`config.mk`:
```
export PLATFORM = asap7
export DESIGN_NAME = serial_async_rx_ovs
export DESIGN_NICKNAME = d
export VERILOG_FILES = /design/src/rtl/serial_async_rx_ovs.sv
export SDC_FILE = /design/constraint.sdc
export NUM_CORES = 1
export LEC_CHECK = 0
export BUFFER_PORTS_ARGS = -buffer_cell BUFx2_ASAP7_75t_R
export CAP_MARGIN = 20
export CORE_MARGIN = 1.5
export CORE_UTILIZATION = 45
export CORNER = WC
export DETAILED_ROUTE_END_ITERATION = 8
export PLACE_DENSITY = 0.67
export SYNTH_ARGS = -nofsm -noshare
export SYNTH_HDL_FRONTEND = slang
export SYNTH_SLANG_ARGS = --single-unit
```
`constraint.sdc`:
```
# times in ps, capacitances in fF
create_clock -name in_clk -period 710 [get_ports in_clk]
set_input_delay 71 -clock in_clk [delete_from_list [all_inputs] [get_ports in_clk]]
set_output_delay 71 -clock in_clk [all_outputs]
set_load 1 [all_outputs]
```
`src/rtl/serial_async_rx_ovs.sv`:
```
// Oversampling async serial receiver with majority vote, false-start rejection,
// configurable parity and stop bits, and a FWFT receive FIFO with sticky overrun.
module serial_async_rx_ovs #(
   parameter int BITS          = 8,
   parameter int LOWBIT_FIRST  = 1,
   parameter int PARITY_MODE   = 1,
   parameter int STOP_BITS     = 1,
   parameter int MAIN_CLK_HZ   = 80_000,
   parameter int SERIAL_CLK_HZ = 10_000,
   parameter int OVERSAMPLE    = 8,
   parameter int FIFO_DEPTH    = 4
) (
   input  logic                          in_clk,
   input  logic                          in_rst,
   input  logic                          in_enable,
   input  logic                          in_serial,
   input  logic                          in_read,
   input  logic                          in_clear_err,
   output logic [BITS-1:0]               out_parallel,
   output logic                          out_parity_err,
   output logic                          out_frame_err,
   output logic                          out_valid,
   output logic [$clog2(FIFO_DEPTH):0]   out_fill,
   output logic                          out_overrun,
   output logic                          out_busy
);

   localparam int DIV     = MAIN_CLK_HZ / (SERIAL_CLK_HZ * OVERSAMPLE);
   localparam int DIV_W   = (DIV > 1) ? $clog2(DIV) : 1;
   localparam int T_W     = $clog2(OVERSAMPLE);
   localparam int CNT_W   = $clog2(BITS + STOP_BITS + 1);
   localparam int PTR_W   = $clog2(FIFO_DEPTH);
   localparam int FILL_W  = PTR_W + 1;
   localparam int ENTRY_W = BITS + 2;

   localparam logic [T_W-1:0]   T_S0   = T_W'(OVERSAMPLE / 2 - 1);
   localparam logic [T_W-1:0]   T_S1   = T_W'(OVERSAMPLE / 2);
   localparam logic [T_W-1:0]   T_S2   = T_W'(OVERSAMPLE / 2 + 1);
   localparam logic [T_W-1:0]   T_LAST = T_W'(OVERSAMPLE - 1);
   // The start-detect clock itself is the first divider phase of tick t=0.
   localparam logic [T_W-1:0]   T_FIRST   = (DIV == 1) ? T_W'(1) : '0;
   localparam logic [DIV_W-1:0] DIV_FIRST = (DIV == 1) ? '0 : DIV_W'(1);
   localparam logic [DIV_W-1:0] DIV_LAST  = DIV_W'(DIV - 1);

   if (DIV < 1) begin : g_div_check
      $error("serial_async_rx_ovs: MAIN_CLK_HZ too low for SERIAL_CLK_HZ*OVERSAMPLE");
   end

   typedef enum logic [2:0] {ST_IDLE, ST_START, ST_DATA, ST_PARITY, ST_STOP} state_t;

   state_t               r_state;
   logic                 r_sync1, r_sync2;
   logic [DIV_W-1:0]     r_div;
   logic [T_W-1:0]       r_t;
   logic [CNT_W-1:0]     r_cnt;
   logic                 r_s0, r_s1;
   logic [BITS-1:0]      r_shift;
   logic                 r_perr, r_ferr;
   logic                 r_push;
   logic [ENTRY_W-1:0]   r_push_word;

   logic [ENTRY_W-1:0]   r_mem [FIFO_DEPTH];
   logic [PTR_W-1:0]     r_wr_ptr, r_rd_ptr;
   logic [FILL_W-1:0]    r_fill;
   logic                 r_overrun;

   logic                 w_rx, w_tick, w_maj, w_ferr_now;
   logic                 w_pop, w_full, w_wr;
   logic [ENTRY_W-1:0]   w_head;

   assign w_rx       = r_sync2;
   assign w_tick     = (r_div == DIV_LAST);
   assign w_maj      = (r_s0 & r_s1) | (r_s0 & w_rx) | (r_s1 & w_rx);
   assign w_ferr_now = r_ferr | ~w_maj;

   always_ff @(posedge in_clk or negedge in_rst) begin
      if (!in_rst) begin
         r_sync1 <= 1'b1;
         r_sync2 <= 1'b1;
      end else begin
         r_sync1 <= in_serial;
         r_sync2 <= r_sync1;
      end
   end

   always_ff @(posedge in_clk or negedge in_rst) begin
      if (!in_rst) begin
         r_state     <= ST_IDLE;
         r_div       <= '0;
         r_t         <= '0;
         r_cnt       <= '0;
         r_s0        <= 1'b1;
         r_s1        <= 1'b1;
         r_shift     <= '0;
         r_perr      <= 1'b0;
         r_ferr      <= 1'b0;
         r_push      <= 1'b0;
         r_push_word <= '0;
      end else begin
         // NOTE: default first so the push strobe lasts exactly one clock.
         r_push <= 1'b0;
         if (!in_enable) begin
            r_state <= ST_IDLE;
         end else if (r_state == ST_IDLE) begin
            if (!w_rx) begin
               r_state <= ST_START;
               r_t     <= T_FIRST;
               r_div   <= DIV_FIRST;
            end
         end else begin
            r_div <= w_tick ? '0 : r_div + DIV_W'(1);
            if (w_tick) begin
               r_t <= (r_t == T_LAST) ? '0 : r_t + T_W'(1);
               if (r_t == T_S0) r_s0 <= w_rx;
               if (r_t == T_S1) r_s1 <= w_rx;
               if (r_t == T_S2) begin
                  case (r_state)
                     ST_START: begin
                        r_state <= w_maj ? ST_IDLE : ST_DATA;
                        r_cnt   <= '0;
                        r_perr  <= 1'b0;
                        r_ferr  <= 1'b0;
                     end
                     ST_DATA: begin
                        if (LOWBIT_FIRST != 0) r_shift <= {w_maj, r_shift[BITS-1:1]};
                        else                   r_shift <= {r_shift[BITS-2:0], w_maj};
                        if (r_cnt == CNT_W'(BITS - 1)) begin
                           r_cnt   <= '0;
                           r_state <= (PARITY_MODE != 0) ? ST_PARITY : ST_STOP;
                        end else begin
                           r_cnt <= r_cnt + CNT_W'(1);
                        end
                     end
                     ST_PARITY: begin
                        r_perr  <= ((w_maj ^ (^r_shift)) != (PARITY_MODE == 2));
                        r_state <= ST_STOP;
                     end
                     ST_STOP: begin
                        if (r_cnt == CNT_W'(STOP_BITS - 1)) begin
                           // Leave mid-way through the last stop bit so the next start edge is never missed.
                           r_push      <= 1'b1;
                           r_push_word <= {r_perr, w_ferr_now, r_shift};
                           r_state     <= ST_IDLE;
                        end else begin
                           r_ferr <= w_ferr_now;
                           r_cnt  <= r_cnt + CNT_W'(1);
                        end
                     end
                     default: r_state <= ST_IDLE;
                  endcase
               end
            end
         end
      end
   end

   assign w_pop  = in_read && (r_fill != '0);
   assign w_full = (r_fill == FILL_W'(FIFO_DEPTH));
   assign w_wr   = r_push && (!w_full || w_pop);

   // NOTE: storage has no reset; emptiness is tracked by r_fill and outputs are gated by it.
   always_ff @(posedge in_clk) begin
      if (w_wr) r_mem[r_wr_ptr] <= r_push_word;
   end

   always_ff @(posedge in_clk or negedge in_rst) begin
      if (!in_rst) begin
         r_wr_ptr  <= '0;
         r_rd_ptr  <= '0;
         r_fill    <= '0;
         r_overrun <= 1'b0;
      end else begin
         if (w_wr)  r_wr_ptr <= r_wr_ptr + PTR_W'(1);
         if (w_pop) r_rd_ptr <= r_rd_ptr + PTR_W'(1);
         case ({w_wr, w_pop})
            2'b10:   r_fill <= r_fill + FILL_W'(1);
            2'b01:   r_fill <= r_fill - FILL_W'(1);
            default: r_fill <= r_fill;
         endcase
         if (r_push && w_full && !w_pop) r_overrun <= 1'b1;
         else if (in_clear_err)          r_overrun <= 1'b0;
      end
   end

   assign w_head         = r_mem[r_rd_ptr];
   assign out_valid      = (r_fill != '0);
   assign out_fill       = r_fill;
   assign out_parallel   = out_valid ? w_head[BITS-1:0] : '0;
   assign out_frame_err  = out_valid & w_head[BITS];
   assign out_parity_err = out_valid & w_head[BITS+1];
   assign out_overrun    = r_overrun;
   assign out_busy       = (r_state != ST_IDLE);

endmodule

```
==> results of run 1 <==
-- worst reg2reg max path, stage by stage (launching register included) --
cell and delay [ps]:
DFFASRHQNx1 135, AND2x2 60, AOI21x1 37, AND3x1 160, OA21x2 83
-- stage by stage --
stage | setup WS (ps) | hold WS, ps | cells | utilization
floorplan | 288.4 | 28.16 | 494 | -
global placement | 227.0 | 67.61 | 570 | 0.4834
detailed placement | 222.5 | 67.74 | 570 | 0.4834
CTS | 154.0 | 2.244 | 587 | 0.4980
global route | 126.5 | 6.417 | 588 | 0.4985
finish | 156.5 | 5.005 | 588 | 0.4985
-- sequential cells by signal, summed over array words and instances (netlist names) --
register,cells
out_fill,3
out_overrun,1
r_cnt,4
r_ferr,1
r_mem,40
r_perr,1
r_push,1
r_push_word,10
r_rd_ptr,2
r_s0,1
r_s1,1
r_shift,8
r_state,3
r_sync1,1
r_sync2,1
r_t,3
r_wr_ptr,2
-- metal layers --
| layer | up-vias | GRT usage | wire [µm] |
|---|---|---|---|
| M1 | 1542 | - | - |
| M2 | 2138 | 0.1311 | 425 |
| M3 | 85 | 0.1010 | 452 |
| M4 | 25 | 0.01545 | 37 |
| M5 | 0 | 0.02220 | 27 |
| M6 | 0 | 0 | 0 |
| M7 | - | 0 | 0 |
-- area by class of cell --
cell class,count,share of cell area
Clock buffer,11,0.02290
Tie cell,43,0.02761
Multi-Input combinational cell,288,0.4370
Timing Repair Buffer,27,0.02889
Sequential cell,83,0.4104
Inverter,46,0.03210
Tap cell,86,0.03681
Clock inverter,4,0.004280
-- power groups by stage --
stage / Clock [mW] / Combinational (mW) / Sequential, mW
after floorplan: 0 / 0.106 / 0.127
after detailed placement: 0 / 0.100 / 0.134
after global routing: 0.0770 / 0.106 / 0.131
after CTS: 0.0736 / 0.101 / 0.130
final: 0.0723 / 0.100 / 0.130
after global placement: 0 / 0.0992 / 0.133
-- what timing repair did --
item	CTS	global route
endpoints found under the hold margin	1	1
hold buffers	2	1
setup endpoints to repair	0	0
gates resized for setup	0	0
-- cells by family after synthesis --
family,synth area share
other,0.0006952
buffers and inverters,0.08158
and+or+nand+nor,0.2139
xor gates and xnor gates,0.03314
DFF,0.4445
adders and majority gates,0.002086
AOI/OAI and AO/OA,0.2241
-- cell usage in the layout, fill, tap and decap left out, types with 2 or more instances in the layout --
cell | Yosys | layout
BUFx2 | 26 | 27
OA21x2 | 41 | 41
AND4x1 | 3 | 3
AOI21x1 | 41 | 41
INVx3 | 0 | 4
OAI21x1 | 5 | 5
OR3x1 | 5 | 5
OA211x2 | 23 | 23
NAND2x1 | 54 | 54
NOR3x1 | 2 | 2
XOR2x2 | 3 | 3
BUFx4 | 0 | 9
AND3x1 | 24 | 24
NOR2x1 | 12 | 12
OR4x1 | 2 | 2
AND5x1 | 2 | 2
TIEHIx1 | 1 | 43
NAND3x1 | 2 | 2
DFFASRHQNx1 | 43 | 43
AND2x2 | 36 | 36
AO21x1 | 13 | 13
INVx1 | 45 | 45
DFFHQNx1 | 40 | 40
XNOR2x2 | 10 | 10
AO32x1 | 3 | 3
-- worst min path at each step --
stage | start | to | cells after the start
detailed placement | r_sync1$_DFF_PN1_ | r_sync2$_DFF_PN1_ | 1
floorplan | in_rst | r_s0$_DFFE_PN1P_ | 0
finish | in_rst | r_shift[3]$_DFFE_PN0P_ | 1
global placement | r_sync1$_DFF_PN1_ | r_sync2$_DFF_PN1_ | 1
CTS | in_clear_err | out_overrun$_DFFE_PN0P_ | 3
global route | in_rst | r_shift[5]$_DFFE_PN0P_ | 1
==> run summary, run 1 <==
Worst reg2reg path startpoint = out_fill[1]$_DFFE_PN0P_
FF+latch count, synth = 83
PD cells = 4434 nW/µm²
Hold WC Path Type = input pin to asynchronous set/reset pin
Initial core utilization = 0.4603
Wire per inst = 1.602 µm
Routability-driven placement congestion ratio = 0.5174
Sequential Power Share = 0.430
Switch Pwr = 103.1 µW
Max-slew headroom = 0.1118
Top FF cell, synth = DFFASRHQNx1
Ys async rst share = 0.5181
Static leakage = 777.3 nW
End point of the critical path = out_parallel[6]
Clk_skew = 6.697 ps
Max cap viols = 0
Die footprint = 219.7 µm²
Worst setup startpoint = r_rd_ptr[1]$_DFFE_PN0P_
I/O pin count = 22
Cts bufs inserted = 9
Seq/Total Area, Yosys = 0.4445
Max incr delay on CP = 129 ps
WS Path Type = register to output port
Chip height = 14.82 µm
Clk Latency, worst-skew pair = 95 ps
Synth top area cells = DFFASRHQNx1, DFFHQNx1, AOI21x1
Critical path's most frequent cell = BUFx2
Largest net degree at the start of global routing = 42
# DRC = 0
Yosys cell types = 34
Global-route wire length before repair = 1638 µm
Area Overhead vs Synth = 8.296%
# diodes = 0
Share of cells above drive strength 1 = 0.3227
Core Box Area = 136.7 µm²
RSZ-0062 raised after global routing = no
Gr usage total = 0.05491
CTS H-Tree Depth = 3
Initial DRC count = 101
Top post-synthesis cells by count = NAND2x1, INVx1, DFFASRHQNx1
Postcts setup bufs = 0
Final Power = 302.1 µW
Yosys synthesis warning count = 1
Fin crit share = 0.7795
Clock-pin transition on the worst setup and hold timing paths = 39 ps
Area of the multi-input gates = 29.77 µm²
Via count = 3790
Worst EP arrival = 482 ps
Critical Path RT = 639 ps
Fin crit period = 553.5 ps
Vias in the first global route = 3546
Critical path endpoint category = output port
DP HPWL = 690.7 µm
Critical R2R Capture = r_mem[3][2]$_DFFE_PP_
DR pass1 iterations = 4
CTS tree = built
Synth Instances = 452
Clock Root Buffer = BUFx4
Int Pwr = 198.2 µW
Status = finished clean
Post-layout nets = 504
Worst path cell trace = BUFx2, NAND2x1, OA211x2, OA21x2, BUFx2
Die X = 14.82 µm
Switching share of total power = 0.3412
Setup TNS = 0 ps
Routed wire length = 942 µm
Fillers = 665
Slew Viols, Final = 0
Via/cell ratio = 6.446
Site Rows = 43
Slowest CP cell = BUFx2
Most frequent cell after synthesis = NAND2x1
Worst-margin pin slew = 284.2 ps
Logic pwr share = 0.331
Deepest clock path buffer count = 2
Final setup vio count = 0
Crit path depth = 5
Crit start category = register
R2R Setup Slk = 215 ps
Seq. cell area = 27.96 µm²
Port bufs = 21
Worst R2R Path Depth = 4
Post-Layout Inst Area = 68.13 µm²
Crit Path Max Fanout = 41
Synth area leader = DFFASRHQNx1
Maximum vdd ir drop = 1776 µV
Yosys top cell area share = 0.2591
Overflow after GRT = 0
Crit-path leading delay family = buffers and inverters
Buffers & Inverters on Critical Path = 2
Synth Cell Area = 62.91 µm²
Placed cell areas = 66.06 µm²
Clock power share = 0.239
Hold Fails Final Rpt = 0
Clk sink count = 83
Number of routed nets with antenna violations = 0
Synthesized area per cell = 0.1392 µm²
Max Fclk = 1807 MHz
Power figures use the tool's default switching activity.
==> run 2: changes to the inputs <==
--- a/config.mk
+++ b/config.mk
@@ -11,7 +11,7 @@
 export CORE_UTILIZATION = 45
 export CORNER = WC
 export DETAILED_ROUTE_END_ITERATION = 8
-export PLACE_DENSITY = 0.67
+export PLACE_DENSITY = 0.69
 export SYNTH_ARGS = -nofsm -noshare
 export SYNTH_HDL_FRONTEND = slang
 export SYNTH_SLANG_ARGS = --single-unit
==> constraint.sdc (replaced) <==
# times in ps, capacitances in fF
create_clock -name in_clk -period 475 [get_ports in_clk]
set_input_delay 47.5 -clock in_clk [delete_from_list [all_inputs] [get_ports in_clk]]
set_output_delay 47.5 -clock in_clk [all_outputs]
set_load 1 [all_outputs]
==> run 2 against run 1 <==
Combinational power up 66%. Global-route usage up 0.24 points. Critical endpoint is now out_parallel[0]. First-iteration DRC count up 8.9%. Sequential power up 44%. Flip-flop and latch count unchanged. Core utilization up 1.3 points. Die area unchanged. Clock power up 55%. Hold slack better by 9.3 ps. Count of clock-buffer cells in the layout down 1. Worst setup slack worse by 130 ps. Critical path type unchanged. Sequential share of layout area down 1.0 points.
==> run summary, run 2 (synthesis gave the netlist of run 1 again) <==
Critical Path RT = 428 ps
Critical path endpoint category = output port
Crit Path Max Fanout = 41
I/O pin count = 22
Chip height = 14.82 µm
Crit start category = register
Max-slew headroom = 0.2314
Placed cell areas = 67.14 µm²
Wire per inst = 1.672 µm
Setup TNS = 0 ps
Global-route wire length before repair = 1687 µm
Die footprint = 219.7 µm²
CTS tree = built
# DRC = 0
Clk Latency, worst-skew pair = 96 ps
Clk sink count = 83
Fin crit period = 451.1 ps
Clock Root Buffer = BUFx4
Worst R2R Path Depth = 6
Die X = 14.82 µm
Core Box Area = 136.7 µm²
Clock-pin transition on the worst setup and hold timing paths = 42 ps
Worst path cell trace = BUFx8, NAND2x1, OA211x2, OA21x2, BUFx2
Crit-path leading delay family = buffers and inverters
Top Usage Layer GRT = M2
Gr usage total = 0.05729
Setup WS pre-CTS = 46.79 ps
Status = finished clean
M2 Track Usage GR = 0.1255
Max reg flops = 40
Site Rows = 43
Hold Fails Final Rpt = 0
Area Overhead vs Synth = 11.08%
M4 GRT Util = 0.01580
Most common cell after layout, fill and taps aside = NAND2x1
Max cap viols = 0
DP HPWL = 716.3 µm
R2R Setup Slk = 41 ps
Final Power = 463.7 µW
Vias in the first global route = 3635
DR pass1 iterations = 5
Deepest clock path buffer count = 2
Static leakage = 812.8 nW
Initial DRC count = 110
Post-route worst setup slack = 23.93 ps
Grt M3 use = 0.1175
Worst EP arrival = 404 ps
Number of routed nets with antenna violations = 0
Worst-margin pin slew = 246.0 ps
Routed wire length = 1018 µm
Via count = 3960
Worst setup startpoint = r_rd_ptr[1]$_DFFE_PN0P_
Post-Layout Cell Count = 609
Post-Layout Inst Area = 69.88 µm²
Fin crit share = 0.9496
Max incr delay on CP = 90 ps
Worst reg2reg path startpoint = r_state[2]$_DFFE_PN0P_
Maximum vdd ir drop = 2085 µV
Post-layout nets = 524
Slowest CP cell = DFFASRHQNx1
Port bufs = 21
Regs by FF count = r_mem (40), r_push_word (10), r_shift (8)
WS Path Type = register to output port
Largest net degree at the start of global routing = 42
Buffers & Inverters on Critical Path = 2
RSZ-0062 raised after global routing = no
Clk_skew = 7.029 ps
Slew Viols, Final = 0
Most frequent cells in the layout = NAND2x1, INVx1, BUFx2, DFFASRHQNx1, TIEHIx1
CTS H-Tree Depth = 3
Initial core utilization = 0.4603
Register with the most flip-flops = r_mem
Overflow after GRT = 0
Max Fclk = 2217 MHz
Critical R2R Capture = r_perr$_DFFE_PN0P_
# diodes = 0
Placed instance count = 584
Cts bufs inserted = 9
Hold WC Path Type = input pin to asynchronous set/reset pin
Routability-driven placement congestion ratio = 0.5133
Via/cell ratio = 6.502
Final setup vio count = 0
PD cells = 6635 nW/µm²
Share of cells above drive strength 1 = 0.3518
==> run 2: changes by cell type in the layout (fill, tap and decap cells not counted), sizes merged <==
cell	previous run	this run
BUF	38	57
INV	50	52
==> run 2: per-layer routing <==
layer | share of wire | up-vias | routed length [µm]
M7 | 0 | - | 0
M5 | 0.024 | 0 | 24
M6 | 0 | 0 | 0
M4 | 0.065 | 25 | 66
M1 | - | 1583 | -
M2 | 0.40 | 2207 | 406
M3 | 0.51 | 145 | 521
==> run 2: how the worst max path moves through the flow <==
stage                     slack (ps)                endpoint  cells past startpoint
after floorplan                   53  r_state[1]$_DFFE_PN0P_                      7
after global placement            54  r_state[2]$_DFFE_PN0P_                      6
after detailed placement          47      r_perr$_DFFE_PN0P_                      6
after CTS                          7         out_parallel[5]                      4
after global routing               4         out_parallel[0]                      5
final                             24         out_parallel[0]                      5
==> run 2: layout make-up <==
cell class              count  area, µm²
clock buffers              10      1.356
multi-input cells         288      29.83
well taps                  86      2.508
inverters                  46      2.187
flip-flops and latches     83      27.96
clock inverters             6     0.5832
tie cells                  43      1.881
repair buffers             47      3.572
fillers                   693      66.79
==> run 2: repair_timing <==
action                     CTS  global route
resized for setup            4             2
pin swaps                    0             0
hold endpoints to repair    36             0
hold buffers                 8             0
setup endpoints to repair   11            10
setup buffers                0             1
==> run 2: worst reg2reg max path, stage by stage (launching register included) <==
cell and delay [ps]:
DFFASRHQNx1 133, BUFx2 64, NAND3x2 48, OR2x2 49
AND2x2 42, AND2x2 36, AO32x1 37
==> run 2: through the flow <==
stage          hold slack [ps]    util
6_report                 14.31  0.5113
5_1_grt                  13.28  0.5113
4_1_cts                  15.22  0.5103
3_5_place_dp             54.66  0.4913
3_3_place_gp             54.29  0.4913
2_1_floorplan            4.658       -
==> run 2: power breakdown <==
part | leakage, nW | switching [mW] | internal (mW)
clock | 34.7 | 0.0622 | 0.0494
sequential | 228 | 0.0158 | 0.171
combinational | 550 | 0.0861 | 0.0789
